===== config.mk =====
export PLATFORM = asap7
export DESIGN_NAME = updown_counter_param
export DESIGN_NICKNAME = d
export VERILOG_FILES = /design/src/rtl/updown_counter_pkg.sv /design/src/rtl/updown_counter_param_prescaler.sv /design/src/rtl/updown_counter_param.sv
export SDC_FILE = /design/constraint.sdc
export NUM_CORES = 1
export LEC_CHECK = 0
export BUFFER_PORTS_ARGS = -buffer_cell BUFx3_ASAP7_75t_R
export CAP_MARGIN = 20
export CORE_AREA = 1 1 5.1 5.3
export CORNER = TC
export DETAILED_ROUTE_END_ITERATION = 8
export DIE_AREA = 0 0 6.1 6.3
export GPL_TIMING_DRIVEN = 0
export PLACE_DENSITY = 0.73
export SKIP_CTS_REPAIR_TIMING = 1
export SLEW_MARGIN = 20
export SYNTH_ARGS = -nofsm -noshare
export SYNTH_HDL_FRONTEND = slang
export SYNTH_SLANG_ARGS = --single-unit

===== constraint.sdc =====
# times in ps, capacitances in fF
create_clock -name clk -period 290 [get_ports clk]
set_clock_uncertainty 5 [all_clocks]
set_input_delay 58 -clock clk [delete_from_list [all_inputs] [get_ports clk]]
set_output_delay 58 -clock clk [all_outputs]
set_load 10 [all_outputs]

===== src/rtl/updown_counter_pkg.sv =====
// Shared encodings for the parametrised up/down counter: direction and
// boundary-mode select values, plus the per-edge action type.
package updown_counter_pkg;

  localparam logic MODE_UP   = 1'b1;
  localparam logic MODE_DOWN = 1'b0;

  localparam logic SAT_ON    = 1'b1;
  localparam logic SAT_WRAP  = 1'b0;

  // What the counter does on a given clock edge, after reset is excluded.
  typedef enum logic [1:0] {
    STEP_HOLD  = 2'd0,
    STEP_LOAD  = 2'd1,
    STEP_COUNT = 2'd2
  } step_e;

endpackage


===== src/rtl/updown_counter_param_prescaler.sv =====
// Prescaler for updown_counter_param; only compiled when UDC_PRESCALER_EN is
// defined. Emits a tick on every PRESCALE-th enabled cycle.
`ifdef UDC_PRESCALER_EN
module udc_prescaler #(
  parameter int PRESCALE = 1
) (
  input  logic clk,
  input  logic rst,
  input  logic clear,
  input  logic en_in,
  output logic tick_out
);

  localparam int CW = (PRESCALE > 1) ? $clog2(PRESCALE) : 1;
  localparam logic [CW-1:0] LAST = CW'(PRESCALE - 1);

  logic [CW-1:0] count_q;
  logic [CW-1:0] count_d;

  // clear (parallel load in the parent) restarts the divide sequence
  always_comb begin
    count_d = count_q;
    if (clear) begin
      count_d = '0;
    end else if (en_in) begin
      count_d = (count_q == LAST) ? '0 : count_q + 1'b1;
    end
  end

  always_ff @(posedge clk) begin
    if (rst) begin
      count_q <= '0;
    end else begin
      count_q <= count_d;
    end
  end

  assign tick_out = en_in && (count_q == LAST);

endmodule
`endif


===== src/rtl/updown_counter_param.sv =====
// Parametrised up/down counter with load, wrap/saturate select, boundary pulse
// and sticky flag. Optional prescaler enabled by defining UDC_PRESCALER_EN.
module updown_counter_param
  import updown_counter_pkg::*;
#(
  parameter int WIDTH    = 4,
  parameter int MAX_VAL  = 2**WIDTH - 1,
  parameter int PRESCALE = 1
) (
  input  logic             clk,
  input  logic             rst,
  input  logic             en,
  input  logic             mode,
  input  logic             sat,
  input  logic             load,
  input  logic [WIDTH-1:0] load_val,
  input  logic             clr_flag,
  output logic [WIDTH-1:0] out,
  output logic             bnd,
  output logic             ovf_flag
);

  localparam logic [WIDTH:0]   MAX_EXT = (WIDTH+1)'(MAX_VAL);
  localparam logic [WIDTH-1:0] MAX_OUT = WIDTH'(MAX_VAL);

  if (WIDTH < 1 || MAX_VAL < 1 || MAX_VAL > 2**WIDTH - 1 || PRESCALE < 1) begin : gBadParams
    $error("updown_counter_param: illegal WIDTH/MAX_VAL/PRESCALE combination");
  end

  logic [WIDTH-1:0] count_q;
  logic [WIDTH-1:0] count_d;
  logic             bnd_q;
  logic             bnd_d;
  logic             flag_q;
  logic             flag_d;

  logic             countTick;
  logic [WIDTH:0]   countExt;
  logic [WIDTH:0]   loadExt;
  logic [WIDTH:0]   upExt;
  logic [WIDTH:0]   downExt;
  logic             atMax;
  logic             atZero;
  logic             boundary;
  step_e            step;

`ifdef UDC_PRESCALER_EN
  udc_prescaler #(
    .PRESCALE (PRESCALE)
  ) uPrescaler (
    .clk      (clk),
    .rst      (rst),
    .clear    (load),
    .en_in    (en),
    .tick_out (countTick)
  );
`else
  assign countTick = en;
`endif

  // Limit checks use MAX_VAL so non-power-of-two moduli wrap correctly
  assign countExt = {1'b0, count_q};
  assign loadExt  = {1'b0, load_val};
  assign upExt    = countExt + 1'b1;
  assign downExt  = countExt - 1'b1;
  assign atMax    = (countExt == MAX_EXT);
  assign atZero   = (countExt == '0);

  always_comb begin
    step = STEP_HOLD;
    if (load) begin
      step = STEP_LOAD;
    end else if (countTick) begin
      step = STEP_COUNT;
    end
  end

  always_comb begin
    count_d  = count_q;
    boundary = 1'b0;
    unique case (step)
      STEP_LOAD: begin
        count_d = (loadExt > MAX_EXT) ? MAX_OUT : load_val;
      end
      STEP_COUNT: begin
        unique case (mode)
          MODE_UP: begin
            if (atMax) begin
              boundary = 1'b1;
              count_d  = (sat == SAT_WRAP) ? '0 : MAX_OUT;
            end else begin
              count_d  = WIDTH'(upExt);
            end
          end
          MODE_DOWN: begin
            if (atZero) begin
              boundary = 1'b1;
              count_d  = (sat == SAT_ON) ? '0 : MAX_OUT;
            end else begin
              count_d  = WIDTH'(downExt);
            end
          end
          default: count_d = count_q;
        endcase
      end
      default: count_d = count_q;
    endcase
  end

  // A boundary event beats a coincident clr_flag
  always_comb begin
    bnd_d  = boundary;
    flag_d = boundary | (flag_q & ~clr_flag);
  end

  always_ff @(posedge clk) begin
    if (rst) begin
      count_q <= '0;
      bnd_q   <= 1'b0;
      flag_q  <= 1'b0;
    end else begin
      count_q <= count_d;
      bnd_q   <= bnd_d;
      flag_q  <= flag_d;
    end
  end

  assign out      = count_q;
  assign bnd      = bnd_q;
  assign ovf_flag = flag_q;

endmodule


==> metrics.txt, run 1 <==
# TYPE chip_impl_metric gauge
chip_impl_info{name="worstSetupPathType",value="reg2reg"} 1
chip_impl_metric{name="synth_top_area_share",unit="%"} 21.7
chip_impl_metric{name="tns",unit="ps"} 0
chip_impl_metric{name="place_inst",unit=""} 118
chip_impl_metric{name="global_router_s_overall_resource_usage",unit="%"} 5.64
chip_impl_info{name="synth_top_area_cell",value="DFFHQNx1_ASAP7_75t_R"} 1
chip_impl_info{name="grt_setup_unrepaired",value="no"} 1
chip_impl_metric{name="worst_ir_drop_vdd",unit="V"} 0.00205
chip_impl_info{name="setup.worst_path.end_class",value="flop"} 1
chip_impl_metric{name="syn-instance-count",unit=""} 73
chip_impl_metric{name="finish.cell_count_without_fillers",unit=""} 121
chip_impl_metric{name="worst_setup_slack_for_register_to_register_paths",unit="ps"} 59
chip_impl_metric{name="synth_async_sr_flop_share",unit="%"} 0
chip_impl_metric{name="ys_seq_area_share",unit="%"} 21.7
chip_impl_info{name="synth.area.top_cells",value="DFFHQNx1_ASAP7_75t_R (22%), OR3x1_ASAP7_75t_R (8.7%), OA21x2_ASAP7_75t_R (6.3%)"} 1
chip_impl_metric{name="cts_max_path_buffers",unit=""} 2
chip_impl_metric{name="drc_errors",unit=""} 0
chip_impl_metric{name="cp.required",unit="ps"} 309
chip_impl_metric{name="yosysUniqueCellTypes",unit=""} 25
chip_impl_metric{name="final_layout_size_suffix_gt1_share",unit="%"} 44.0
chip_impl_metric{name="placement.setup.worst_slack",unit="ps"} 46.4
chip_impl_metric{name="number_of_global_route_vias_before_repair",unit=""} 664
chip_impl_info{name="mostFrequentLayoutCell",value="BUFx3_ASAP7_75t_R"} 1
chip_impl_metric{name="synth_area",unit="um^2"} 8.08
chip_impl_metric{name="detailed_place_hpwl",unit="um"} 126
chip_impl_metric{name="clock_latency",unit="ps"} 35
chip_impl_metric{name="die_w",unit="um"} 6.10
chip_impl_metric{name="yosysWarningCount",unit=""} 1
chip_impl_metric{name="seqCellArea",unit="um^2"} 1.75
chip_impl_metric{name="fin_ws",unit="ps"} 59.1
chip_impl_metric{name="postRouteWirelength",unit="um"} 156
chip_impl_metric{name="overflow_left_after_global_routing",unit=""} 0
chip_impl_metric{name="grt_first_pass_wirelength",unit="um"} 274
chip_impl_info{name="min_path_type",value="in2reg"} 1
chip_impl_metric{name="place_congestion",unit=""} 0.464
chip_impl_metric{name="cp_data_arrival_time",unit="ps"} 250
chip_impl_metric{name="nFillCells",unit=""} 105
chip_impl_info{name="worst_setup_path_start_kind",value="flop"} 1
chip_impl_info{name="layout.cells.most_common_list",value="BUFx3_ASAP7_75t_R (15), INVx1_ASAP7_75t_R (9), OR3x1_ASAP7_75t_R (8)"} 1
chip_impl_metric{name="critical_path_peak_fanout",unit=""} 10
chip_impl_metric{name="largest_net_degree_at_the_start_of_global_routing",unit=""} 11
chip_impl_metric{name="postLayoutCellArea",unit="um^2"} 10.5
chip_impl_metric{name="vias",unit=""} 687
chip_impl_metric{name="firstDrtPassIters",unit=""} 3
chip_impl_info{name="status",value="finished, final reports clean"} 1
chip_impl_metric{name="achievable-frequency",unit="MHz"} 4330
chip_impl_metric{name="synth.net_count",unit=""} 84
chip_impl_metric{name="n_antenna_cell",unit=""} 0
chip_impl_metric{name="cts.clk_slew.worst_paths",unit="ps"} 12
chip_impl_info{name="top_ff_cell_synth",value="DFFHQNx1_ASAP7_75t_R"} 1
chip_impl_metric{name="fin_hold_ws",unit="ps"} 31.3
chip_impl_metric{name="i_o_pin_count",unit=""} 17
chip_impl_metric{name="die-height",unit="um"} 6.30
chip_impl_metric{name="layout-area-overhead-vs-synth",unit="%"} 29.8
chip_impl_metric{name="maxCapViolCount",unit=""} 0
chip_impl_info{name="clockRootBuffer",value="BUFx2_ASAP7_75t_R"} 1
chip_impl_metric{name="timing.final.hold_violations",unit=""} 0
chip_impl_metric{name="max_slew.worst_pin.slew",unit="ps"} 40.5
chip_impl_metric{name="placement.cell_area",unit="um^2"} 10.3
chip_impl_metric{name="rows",unit=""} 15
chip_impl_metric{name="antenna_left",unit=""} 0
chip_impl_metric{name="clock-sinks",unit=""} 6
chip_impl_metric{name="finalSetupViolCount",unit=""} 0
chip_impl_metric{name="avgViaCountPerCell",unit=""} 5.68
chip_impl_metric{name="fp.coreArea",unit="um^2"} 16.4
chip_impl_metric{name="final.min_clock_period",unit="ps"} 231
chip_impl_metric{name="avgSynthCellArea",unit="um^2"} 0.111
chip_impl_metric{name="initial_utilization",unit="%"} 49.2
chip_impl_metric{name="standby_leakage_power",unit="nW"} 9.14
chip_impl_metric{name="multi_input_area",unit="um^2"} 5.04
chip_impl_info{name="cts_tree",value="done"} 1
chip_impl_metric{name="final_net_count",unit=""} 104
chip_impl_metric{name="design.die.area",unit="um^2"} 38.4
chip_impl_metric{name="power.density_cell_area",unit="nW/um^2"} 7980
chip_impl_metric{name="period_share",unit="%"} 79.6
chip_impl_metric{name="route.detailed.wl_per_inst",unit="um"} 1.29
chip_impl_metric{name="htreeDepth",unit=""} 1
chip_impl_metric{name="tritoncts.num_buffers",unit=""} 3
chip_impl_metric{name="timing.slew.headroom",unit="%"} 87.3
chip_impl_metric{name="place.port_buffers",unit=""} 15
chip_impl_metric{name="synth.ff_latch_count",unit=""} 6
chip_impl_metric{name="initialDrtViolationCount",unit=""} 23
chip_impl_metric{name="slew_viol_final",unit=""} 0
## cell type report
class                           instances  area share (%)
Sequential cell                         6            16.7
Inverter                               13            6.26
Buffer                                  5            5.98
Timing Repair Buffer                   15            12.5
Tap cell                               30            8.34
Multi-Input combinational cell         49            48.1
Clock buffer                            3            2.09
## stage by stage
step           total power [mW]  utilization [%]
2_1_floorplan            0.0570                -
3_3_place_gp             0.0654             62.6
3_5_place_dp             0.0656             62.6
4_1_cts                  0.0840             63.9
5_1_grt                  0.0867             63.9
6_report                 0.0837             63.9
## registers in the layout (all words and copies together) (netlist names)
| signal | flops |
|---|---|
| out | 4 |
| bnd | 1 |
| ovf_flag | 1 |
## synth_stat cells (2+ instances only)
cell / n
OR4x1_ASAP7_75t_R: 3
OR3x1_ASAP7_75t_R: 8
BUFx6f_ASAP7_75t_R: 3
INVx1_ASAP7_75t_R: 9
AND2x2_ASAP7_75t_R: 3
OA21x2_ASAP7_75t_R: 5
AO221x1_ASAP7_75t_R: 2
DFFHQNx1_ASAP7_75t_R: 6
AND3x1_ASAP7_75t_R: 5
OAI21x1_ASAP7_75t_R: 2
AO21x1_ASAP7_75t_R: 4
AND4x1_ASAP7_75t_R: 2
OA211x2_ASAP7_75t_R: 3
NAND2x1_ASAP7_75t_R: 4
INVx2_ASAP7_75t_R: 3
NOR2x1_ASAP7_75t_R: 2
## critical path, stage by stage, from the launching register on
cell and delay [ps]:
DFFHQNx1_ASAP7_75t_R 63, BUFx6f_ASAP7_75t_R 30, OR4x1_ASAP7_75t_R 37, OR3x1_ASAP7_75t_R 32
OA211x2_ASAP7_75t_R 38, AOI211x1_ASAP7_75t_R 14
## power breakdown
part / switching (mW) / internal, mW
Combinational: 0.0199 / 0.0173
Sequential: 0.00125 / 0.0266
Clock: 0.00814 / 0.0105
## layer usage
metal / GRT usage [%] / routed length, um / up-vias
M7: 0 / 0 / -
M6: 0 / 0 / 0
M5: 3.37 / 10 / 0
M4: 2.29 / 15 / 12
M3: 10.0 / 78 / 39
M2: 12.2 / 52 / 343
M1: - / - / 293
## final timing paths
kind / startpoint / end / depth (start not counted)
max: out[1]$_SDFFE_PP0P_ / out[1]$_SDFFE_PP0P_ / 5
min: rst / out[0]$_SDFFE_PP0P_ / 2
min reg2reg: ovf_flag$_SDFF_PP0_ / ovf_flag$_SDFF_PP0_ / 2
max reg2reg: out[1]$_SDFFE_PP0P_ / out[1]$_SDFFE_PP0P_ / 5
## logic make-up (layout without fill, tap and decap cells)
| family | after synthesis | after routing | share of synthesized area (%) |
|---|---|---|---|
| compound gates | 20 | 20 | 29.1 |
| xor+xnor | 1 | 1 | 1.99 |
| buf+inv | 18 | 36 | 15.9 |
| flops | 6 | 6 | 21.7 |
| simple gates | 28 | 28 | 31.4 |
Note: power is estimated with default switching activity, not from simulation.
==> inputs of run 2 (changes only) <==
Settings changed: CORE_AREA 1 1 5.1 5.3 to not set, CORE_MARGIN set to 1, CORE_UTILIZATION set to 46, DIE_AREA 0 0 6.1 6.3 to not set, PLACE_DENSITY 0.73 to 0.72.
Clock period 290 ps to 200 ps, I/O delays scaled along.
==> run 2 against run 1 <==
Against the previous run:
- the run now ends with setup timing unresolved
- core utilization is 4.1 points higher
- largest power group unchanged
- first-iteration DRC count fell by 22%
- wire length grew 6.4%
- worst hold slack worse by 17 ps
- sequential share of layout area fell by 1.4 points
- global-route usage hardly changed
- total power grew 55%
- critical path depth unchanged
- highest routed layer unchanged
- combinational power is 70% higher
- sequential cell count stayed put
==> metrics.txt, run 2 (same netlist as run 1, synthesis figures left out) <==
# TYPE chip_impl_metric gauge
chip_impl_metric{name="standby_leakage_power",unit="nW"} 11.1
chip_impl_metric{name="number_of_global_route_vias_before_repair",unit=""} 678
chip_impl_info{name="grt_setup_unrepaired",value="yes"} 1
chip_impl_info{name="timing.critical_path.max_delay_family",value="simple AND/OR/NAND/NOR gates"} 1
chip_impl_info{name="setup.worst_path.end_class",value="flop"} 1
chip_impl_info{name="critical_path.cell_chain",value="BUFx6f -> OR4x1 -> OR3x1 -> OA211x2 -> AOI211x1"} 1
chip_impl_info{name="min_path_type",value="in2reg"} 1
chip_impl_metric{name="place.port_buffers",unit=""} 15
chip_impl_metric{name="slew_viol_final",unit=""} 0
chip_impl_metric{name="die-height",unit="um"} 6.19
chip_impl_metric{name="initialDrtViolationCount",unit=""} 18
chip_impl_metric{name="vias",unit=""} 732
chip_impl_info{name="critPathSlowestCell",value="DFFHQNx1_ASAP7_75t_R"} 1
chip_impl_metric{name="switching_power",unit="mW"} 0.0445
chip_impl_metric{name="power.density_cell_area",unit="nW/um^2"} 11300
chip_impl_metric{name="wl_m4",unit="um"} 21
chip_impl_info{name="worst_setup_path_start_kind",value="flop"} 1
chip_impl_metric{name="postRouteWirelength",unit="um"} 166
chip_impl_metric{name="clock_latency",unit="ps"} 35
chip_impl_metric{name="cts_max_path_buffers",unit=""} 2
chip_impl_metric{name="nFillCells",unit=""} 105
chip_impl_metric{name="finalSetupViolCount",unit=""} 5
chip_impl_info{name="mostFrequentLayoutCell",value="BUFx3_ASAP7_75t_R"} 1
chip_impl_metric{name="worst_setup_slack_for_register_to_register_paths",unit="ps"} -27
chip_impl_metric{name="p_sw_share",unit="%"} 34.3
chip_impl_metric{name="m3WireLength",unit="um"} 74
chip_impl_metric{name="worst_ir_drop_vdd",unit="V"} 0.00276
chip_impl_metric{name="antenna_left",unit=""} 0
chip_impl_metric{name="critical_path_peak_fanout",unit=""} 10
chip_impl_metric{name="cp.required",unit="ps"} 218
chip_impl_metric{name="timing.final.hold_violations",unit=""} 0
chip_impl_metric{name="tritoncts.num_buffers",unit=""} 3
chip_impl_metric{name="cp_data_arrival_time",unit="ps"} 245
chip_impl_metric{name="htreeDepth",unit=""} 1
chip_impl_metric{name="n_antenna_cell",unit=""} 0
chip_impl_metric{name="power.share.combinational",unit="%"} 48.6
chip_impl_metric{name="finish.cell_count_without_fillers",unit=""} 126
chip_impl_metric{name="final.min_clock_period",unit="ps"} 227
chip_impl_metric{name="initial_utilization",unit="%"} 48.0
chip_impl_metric{name="fp.coreArea",unit="um^2"} 16.8
chip_impl_metric{name="rows",unit=""} 15
chip_impl_info{name="cts_tree",value="done"} 1
chip_impl_metric{name="avgViaCountPerCell",unit=""} 5.81
chip_impl_info{name="worstSetupPathType",value="reg2reg"} 1
chip_impl_metric{name="power.internal",unit="mW"} 0.0853
chip_impl_metric{name="largest_net_degree_at_the_start_of_global_routing",unit=""} 11
chip_impl_metric{name="m2Wirelength",unit="um"} 55
chip_impl_metric{name="layout-area-overhead-vs-synth",unit="%"} 41.9
chip_impl_metric{name="firstDrtPassIters",unit=""} 2
chip_impl_info{name="status",value="finished with violations"} 1
chip_impl_metric{name="final_net_count",unit=""} 109
chip_impl_metric{name="clockPowerShare",unit="%"} 20.5
chip_impl_metric{name="drc_errors",unit=""} 0
chip_impl_metric{name="largest_register_ffs",unit=""} 4
chip_impl_metric{name="achievable-frequency",unit="MHz"} 4410
chip_impl_metric{name="total_power_draw",unit="mW"} 0.130
chip_impl_metric{name="grt_first_pass_wirelength",unit="um"} 260
chip_impl_metric{name="cts.clk_slew.worst_paths",unit="ps"} 11
chip_impl_metric{name="timing.slew.headroom",unit="%"} 88.5
chip_impl_metric{name="slowest_delay",unit="ps"} 56
chip_impl_metric{name="place_congestion",unit=""} 0.477
chip_impl_metric{name="route.detailed.wl_per_inst",unit="um"} 1.32
chip_impl_metric{name="maxCapViolCount",unit=""} 0
chip_impl_metric{name="overflow_left_after_global_routing",unit=""} 0
chip_impl_info{name="maxUsedRoutingLayer",value="M5"} 1
chip_impl_metric{name="clock-sinks",unit=""} 6
chip_impl_metric{name="p_seq_share",unit="%"} 30.9
chip_impl_metric{name="i_o_pin_count",unit=""} 17
chip_impl_metric{name="global_router_s_overall_resource_usage",unit="%"} 5.61
chip_impl_info{name="clockRootBuffer",value="BUFx2_ASAP7_75t_R"} 1
chip_impl_info{name="violations_in_the_final_reports",value="setup timing"} 1
chip_impl_metric{name="final_layout_size_suffix_gt1_share",unit="%"} 47.9
chip_impl_metric{name="die_w",unit="um"} 6.19
chip_impl_info{name="layout.cells.most_common_list",value="BUFx3_ASAP7_75t_R (15), INVx1_ASAP7_75t_R (8), OR3x1_ASAP7_75t_R (8)"} 1
chip_impl_metric{name="design.die.area",unit="um^2"} 38.3
chip_impl_metric{name="detailed_place_hpwl",unit="um"} 121
chip_impl_metric{name="critical_path_buf_inv_count",unit=""} 1
chip_impl_metric{name="max_slew.worst_pin.slew",unit="ps"} 36.7
chip_impl_metric{name="period_share",unit="%"} 113
chip_impl_metric{name="fin_ws",unit="ps"} -26.8
chip_impl_metric{name="place_inst",unit=""} 118
run 2: cell count changes in the layout (fill, tap and decap cells not counted), sizes merged:
cell  previous run  this run
BUF             23        28
run 2: per-stage QoR:
step / util [%] / worst slack, ps / cell area (um^2) / hold WS (ps) / setup TNS, ps
after floorplan: - / -31.6 / 8.09 / 29.7 / -105
after global placement: 61.0 / -35.1 / 10.3 / 52.1 / -108
after detailed placement: 61.0 / -36.6 / 10.3 / 52.1 / -112
after CTS: 62.3 / -31.2 / 10.5 / 13.7 / -97.6
after global routing: 68.1 / -32.3 / 11.5 / 13.7 / -123
final: 68.1 / -26.8 / 11.5 / 14.0 / -93.4
run 2: layer usage:
layer / up-vias / GRT usage, %
M5: 0 / 4.32
M2: 365 / 11.6
M3: 51 / 9.90
M6: 0 / 0
M7: - / 0
M4: 13 / 2.11
M1: 303 / -
run 2: final timing paths:
check / end / from / cells past startpoint
setup reg to reg: out[1]$_SDFFE_PP0P_ / out[3]$_SDFFE_PP0P_ / 5
hold reg to reg: ovf_flag$_SDFF_PP0_ / ovf_flag$_SDFF_PP0_ / 2
setup / recovery: out[1]$_SDFFE_PP0P_ / out[3]$_SDFFE_PP0P_ / 5
hold / removal: out[0]$_SDFFE_PP0P_ / rst / 2
run 2: power by group through the flow:
stage	Sequential [mW]	Combinational [mW]	Clock [mW]
6_report	0.0401	0.0631	0.0267
3_5_place_dp	0.0414	0.0539	0
5_1_grt	0.0402	0.0651	0.0283
3_3_place_gp	0.0413	0.0538	0
4_1_cts	0.0405	0.0540	0.0268
2_1_floorplan	0.0412	0.0417	0
run 2: layout make-up:
cell class / count / area (um^2) / share of cell area [%]
Timing Repair Buffer: 20 / 2.17 / 19.0
Multi-Input combinational cell: 49 / 5.04 / 44.0
Clock buffer: 3 / 0.219 / 1.91
Buffer: 5 / 0.656 / 5.73
Sequential cell: 6 / 1.75 / 15.3
Inverter: 13 / 0.744 / 6.49
Tap cell: 30 / 0.875 / 7.63
==> inputs of run 3 (changes only) <==
Settings changed: GPL_ROUTABILITY_DRIVEN set to 0, TNS_END_PERCENT set to 10.
==> run 3 against run 2 <==
Against the previous run:
- the run still ends with setup timing unresolved
- first-iteration DRC count increased by 94%
- clock power hardly changed
- final cell count increased by 0.79%
- highest routed layer unchanged
- largest power group unchanged
- critical path type unchanged
- register-to-register slack hardly changed
==> metrics.txt, run 3 (same netlist as run 1, synthesis figures left out) <==
# TYPE chip_impl_metric gauge
chip_impl_metric{name="standby_leakage_power",unit="nW"} 11.3
chip_impl_metric{name="placement.cell_area",unit="um^2"} 10.3
chip_impl_metric{name="postRouteWirelength",unit="um"} 164
chip_impl_metric{name="fin_ws",unit="ps"} -27.6
chip_impl_metric{name="die_w",unit="um"} 6.19
chip_impl_info{name="cts_tree",value="done"} 1
chip_impl_metric{name="cp.required",unit="ps"} 218
chip_impl_metric{name="period_share",unit="%"} 114
chip_impl_metric{name="power.share.combinational",unit="%"} 48.9
chip_impl_metric{name="layout-area-overhead-vs-synth",unit="%"} 43.1
chip_impl_metric{name="fp.coreArea",unit="um^2"} 16.8
chip_impl_metric{name="timing.final.hold_violations",unit=""} 0
chip_impl_metric{name="n_antenna_cell",unit=""} 0
chip_impl_metric{name="number_of_global_route_vias_before_repair",unit=""} 678
chip_impl_metric{name="design.die.area",unit="um^2"} 38.3
chip_impl_metric{name="global_router_s_overall_resource_usage",unit="%"} 5.76
chip_impl_metric{name="final_net_count",unit=""} 110
chip_impl_metric{name="maxCapViolCount",unit=""} 0
chip_impl_info{name="violations_in_the_final_reports",value="setup timing"} 1
chip_impl_metric{name="postLayoutCellArea",unit="um^2"} 11.6
chip_impl_metric{name="clock-sinks",unit=""} 6
chip_impl_metric{name="i_o_pin_count",unit=""} 17
chip_impl_metric{name="p_sw_share",unit="%"} 34.1
chip_impl_metric{name="power.internal",unit="mW"} 0.0861
chip_impl_metric{name="switching_power",unit="mW"} 0.0445
chip_impl_metric{name="slowest_delay",unit="ps"} 60
chip_impl_metric{name="finalSetupViolCount",unit=""} 5
chip_impl_metric{name="die-height",unit="um"} 6.19
chip_impl_info{name="mostFrequentLayoutCell",value="BUFx3_ASAP7_75t_R"} 1
chip_impl_info{name="grt_setup_unrepaired",value="yes"} 1
chip_impl_metric{name="placement.setup.worst_slack",unit="ps"} -36.7
chip_impl_metric{name="m2Wirelength",unit="um"} 57
chip_impl_metric{name="cts_max_path_buffers",unit=""} 2
chip_impl_metric{name="overflow_left_after_global_routing",unit=""} 0
chip_impl_metric{name="place.port_buffers",unit=""} 15
chip_impl_info{name="critical_path.cell_chain",value="BUFx6f -> OR4x1 -> OR3x1 -> OA211x2 -> AOI211x1"} 1
chip_impl_metric{name="htreeDepth",unit=""} 1
chip_impl_info{name="worstSetupPathType",value="reg2reg"} 1
chip_impl_metric{name="rows",unit=""} 15
chip_impl_metric{name="worst_ir_drop_vdd",unit="V"} 0.00375
chip_impl_metric{name="route.detailed.wl_per_inst",unit="um"} 1.29
chip_impl_metric{name="avgViaCountPerCell",unit=""} 5.88
chip_impl_metric{name="clockPowerShare",unit="%"} 20.4
chip_impl_metric{name="grt_first_pass_wirelength",unit="um"} 273
chip_impl_info{name="layout.cells.most_common_list",value="BUFx3_ASAP7_75t_R (17), INVx1_ASAP7_75t_R (8), OR3x1_ASAP7_75t_R (8)"} 1
chip_impl_metric{name="power.density_cell_area",unit="nW/um^2"} 11300
chip_impl_metric{name="initial_utilization",unit="%"} 48.0
chip_impl_metric{name="finish.utilization",unit="%"} 68.7
chip_impl_metric{name="cp_data_arrival_time",unit="ps"} 246
chip_impl_metric{name="tritoncts.num_buffers",unit=""} 3
chip_impl_metric{name="firstDrtPassIters",unit=""} 2
chip_impl_info{name="clockRootBuffer",value="BUFx2_ASAP7_75t_R"} 1
chip_impl_metric{name="initialDrtViolationCount",unit=""} 35
chip_impl_metric{name="vias",unit=""} 747
chip_impl_info{name="setup.worst_path.end_class",value="flop"} 1
chip_impl_metric{name="timing.slew.headroom",unit="%"} 88.4
chip_impl_metric{name="achievable-frequency",unit="MHz"} 4390
chip_impl_metric{name="wl_m4",unit="um"} 17
chip_impl_metric{name="largest_net_degree_at_the_start_of_global_routing",unit=""} 11
chip_impl_metric{name="final.min_clock_period",unit="ps"} 228
chip_impl_metric{name="max_slew.worst_pin.slew",unit="ps"} 37.1
chip_impl_metric{name="final_layout_size_suffix_gt1_share",unit="%"} 48.5
chip_impl_metric{name="cts.clk_slew.worst_paths",unit="ps"} 12
chip_impl_metric{name="critical_path_peak_fanout",unit=""} 8
chip_impl_metric{name="clock_latency",unit="ps"} 35
chip_impl_metric{name="slew_viol_final",unit=""} 0
chip_impl_metric{name="drc_errors",unit=""} 0
chip_impl_info{name="min_path_type",value="in2reg"} 1
chip_impl_metric{name="p_seq_share",unit="%"} 30.7
chip_impl_info{name="worst_setup_path_start_kind",value="flop"} 1
chip_impl_metric{name="detailed_place_hpwl",unit="um"} 121
chip_impl_metric{name="antenna_left",unit=""} 0
chip_impl_metric{name="m3WireLength",unit="um"} 80
chip_impl_metric{name="largest_register_ffs",unit=""} 4
chip_impl_info{name="status",value="finished with violations"} 1
chip_impl_info{name="critPathSlowestCell",value="DFFHQNx1_ASAP7_75t_R"} 1
## run 3: changes by cell type in the layout (fill, tap and decap cells not counted)
cell               before  now
BUFx2_ASAP7_75t_R       5    4
BUFx3_ASAP7_75t_R      15   17
## run 3: metal layers
metal  global-route usage [%]  up-vias  part of all wire, %
M1                          -      305                    -
M5                       2.04        0                  4.9
M2                       12.5      380                   35
M7                          0        -                    0
M6                          0        0                    0
M3                       11.2       51                   49
M4                       2.46       11                   10
## run 3: stage by stage
stage	instances	TNS (ps)	hold slack (ps)	total power [mW]
6_report	127	-89.8	13.9	0.131
3_3_place_gp	118	-109	52.2	0.0950
3_5_place_dp	118	-114	52.4	0.0953
5_1_grt	127	-121	14.1	0.134
2_1_floorplan	73	-105	29.7	0.0828
4_1_cts	121	-99.3	14.2	0.121
## run 3: final cells by class
cell class / instances / area [um^2]
tap: 30 / 0.875
buffer: 5 / 0.656
timing repair buffer: 21 / 2.27
fill: 106 / 5.28
clock buffer: 3 / 0.219
inverter: 13 / 0.744
multi-input combinational: 49 / 5.04
sequential: 6 / 1.75
## run 3: critical path, delay by kind of cell, from the launching register on
family                 cells  cell delay (ps)
buffers and inverters      1               28
and+or+nand+nor            2               69
DFF                        1               60
AOI/OAI and AO/OA          2               53
## run 3: worst paths after layout
path | startpoint | end | slack (ps) | cells past startpoint
worst max register to register | out[1]$_SDFFE_PP0P_ | out[1]$_SDFFE_PP0P_ | -28 | 5
worst min-delay path | rst | out[0]$_SDFFE_PP0P_ | 14 | 2
worst max-delay path | out[1]$_SDFFE_PP0P_ | out[1]$_SDFFE_PP0P_ | -28 | 5
worst min register to register | ovf_flag$_SDFF_PP0_ | ovf_flag$_SDFF_PP0_ | 61 | 2
## run 3: power by group through the flow
| stage | registers [mW] | clock network (mW) | logic (mW) |
|---|---|---|---|
| floorplan | 0.0412 | 0 | 0.0416 |
| global placement | 0.0413 | 0 | 0.0537 |
| detailed placement | 0.0413 | 0 | 0.0539 |
| CTS | 0.0405 | 0.0267 | 0.0540 |
| global route | 0.0401 | 0.0283 | 0.0660 |
| finish | 0.0401 | 0.0266 | 0.0639 |
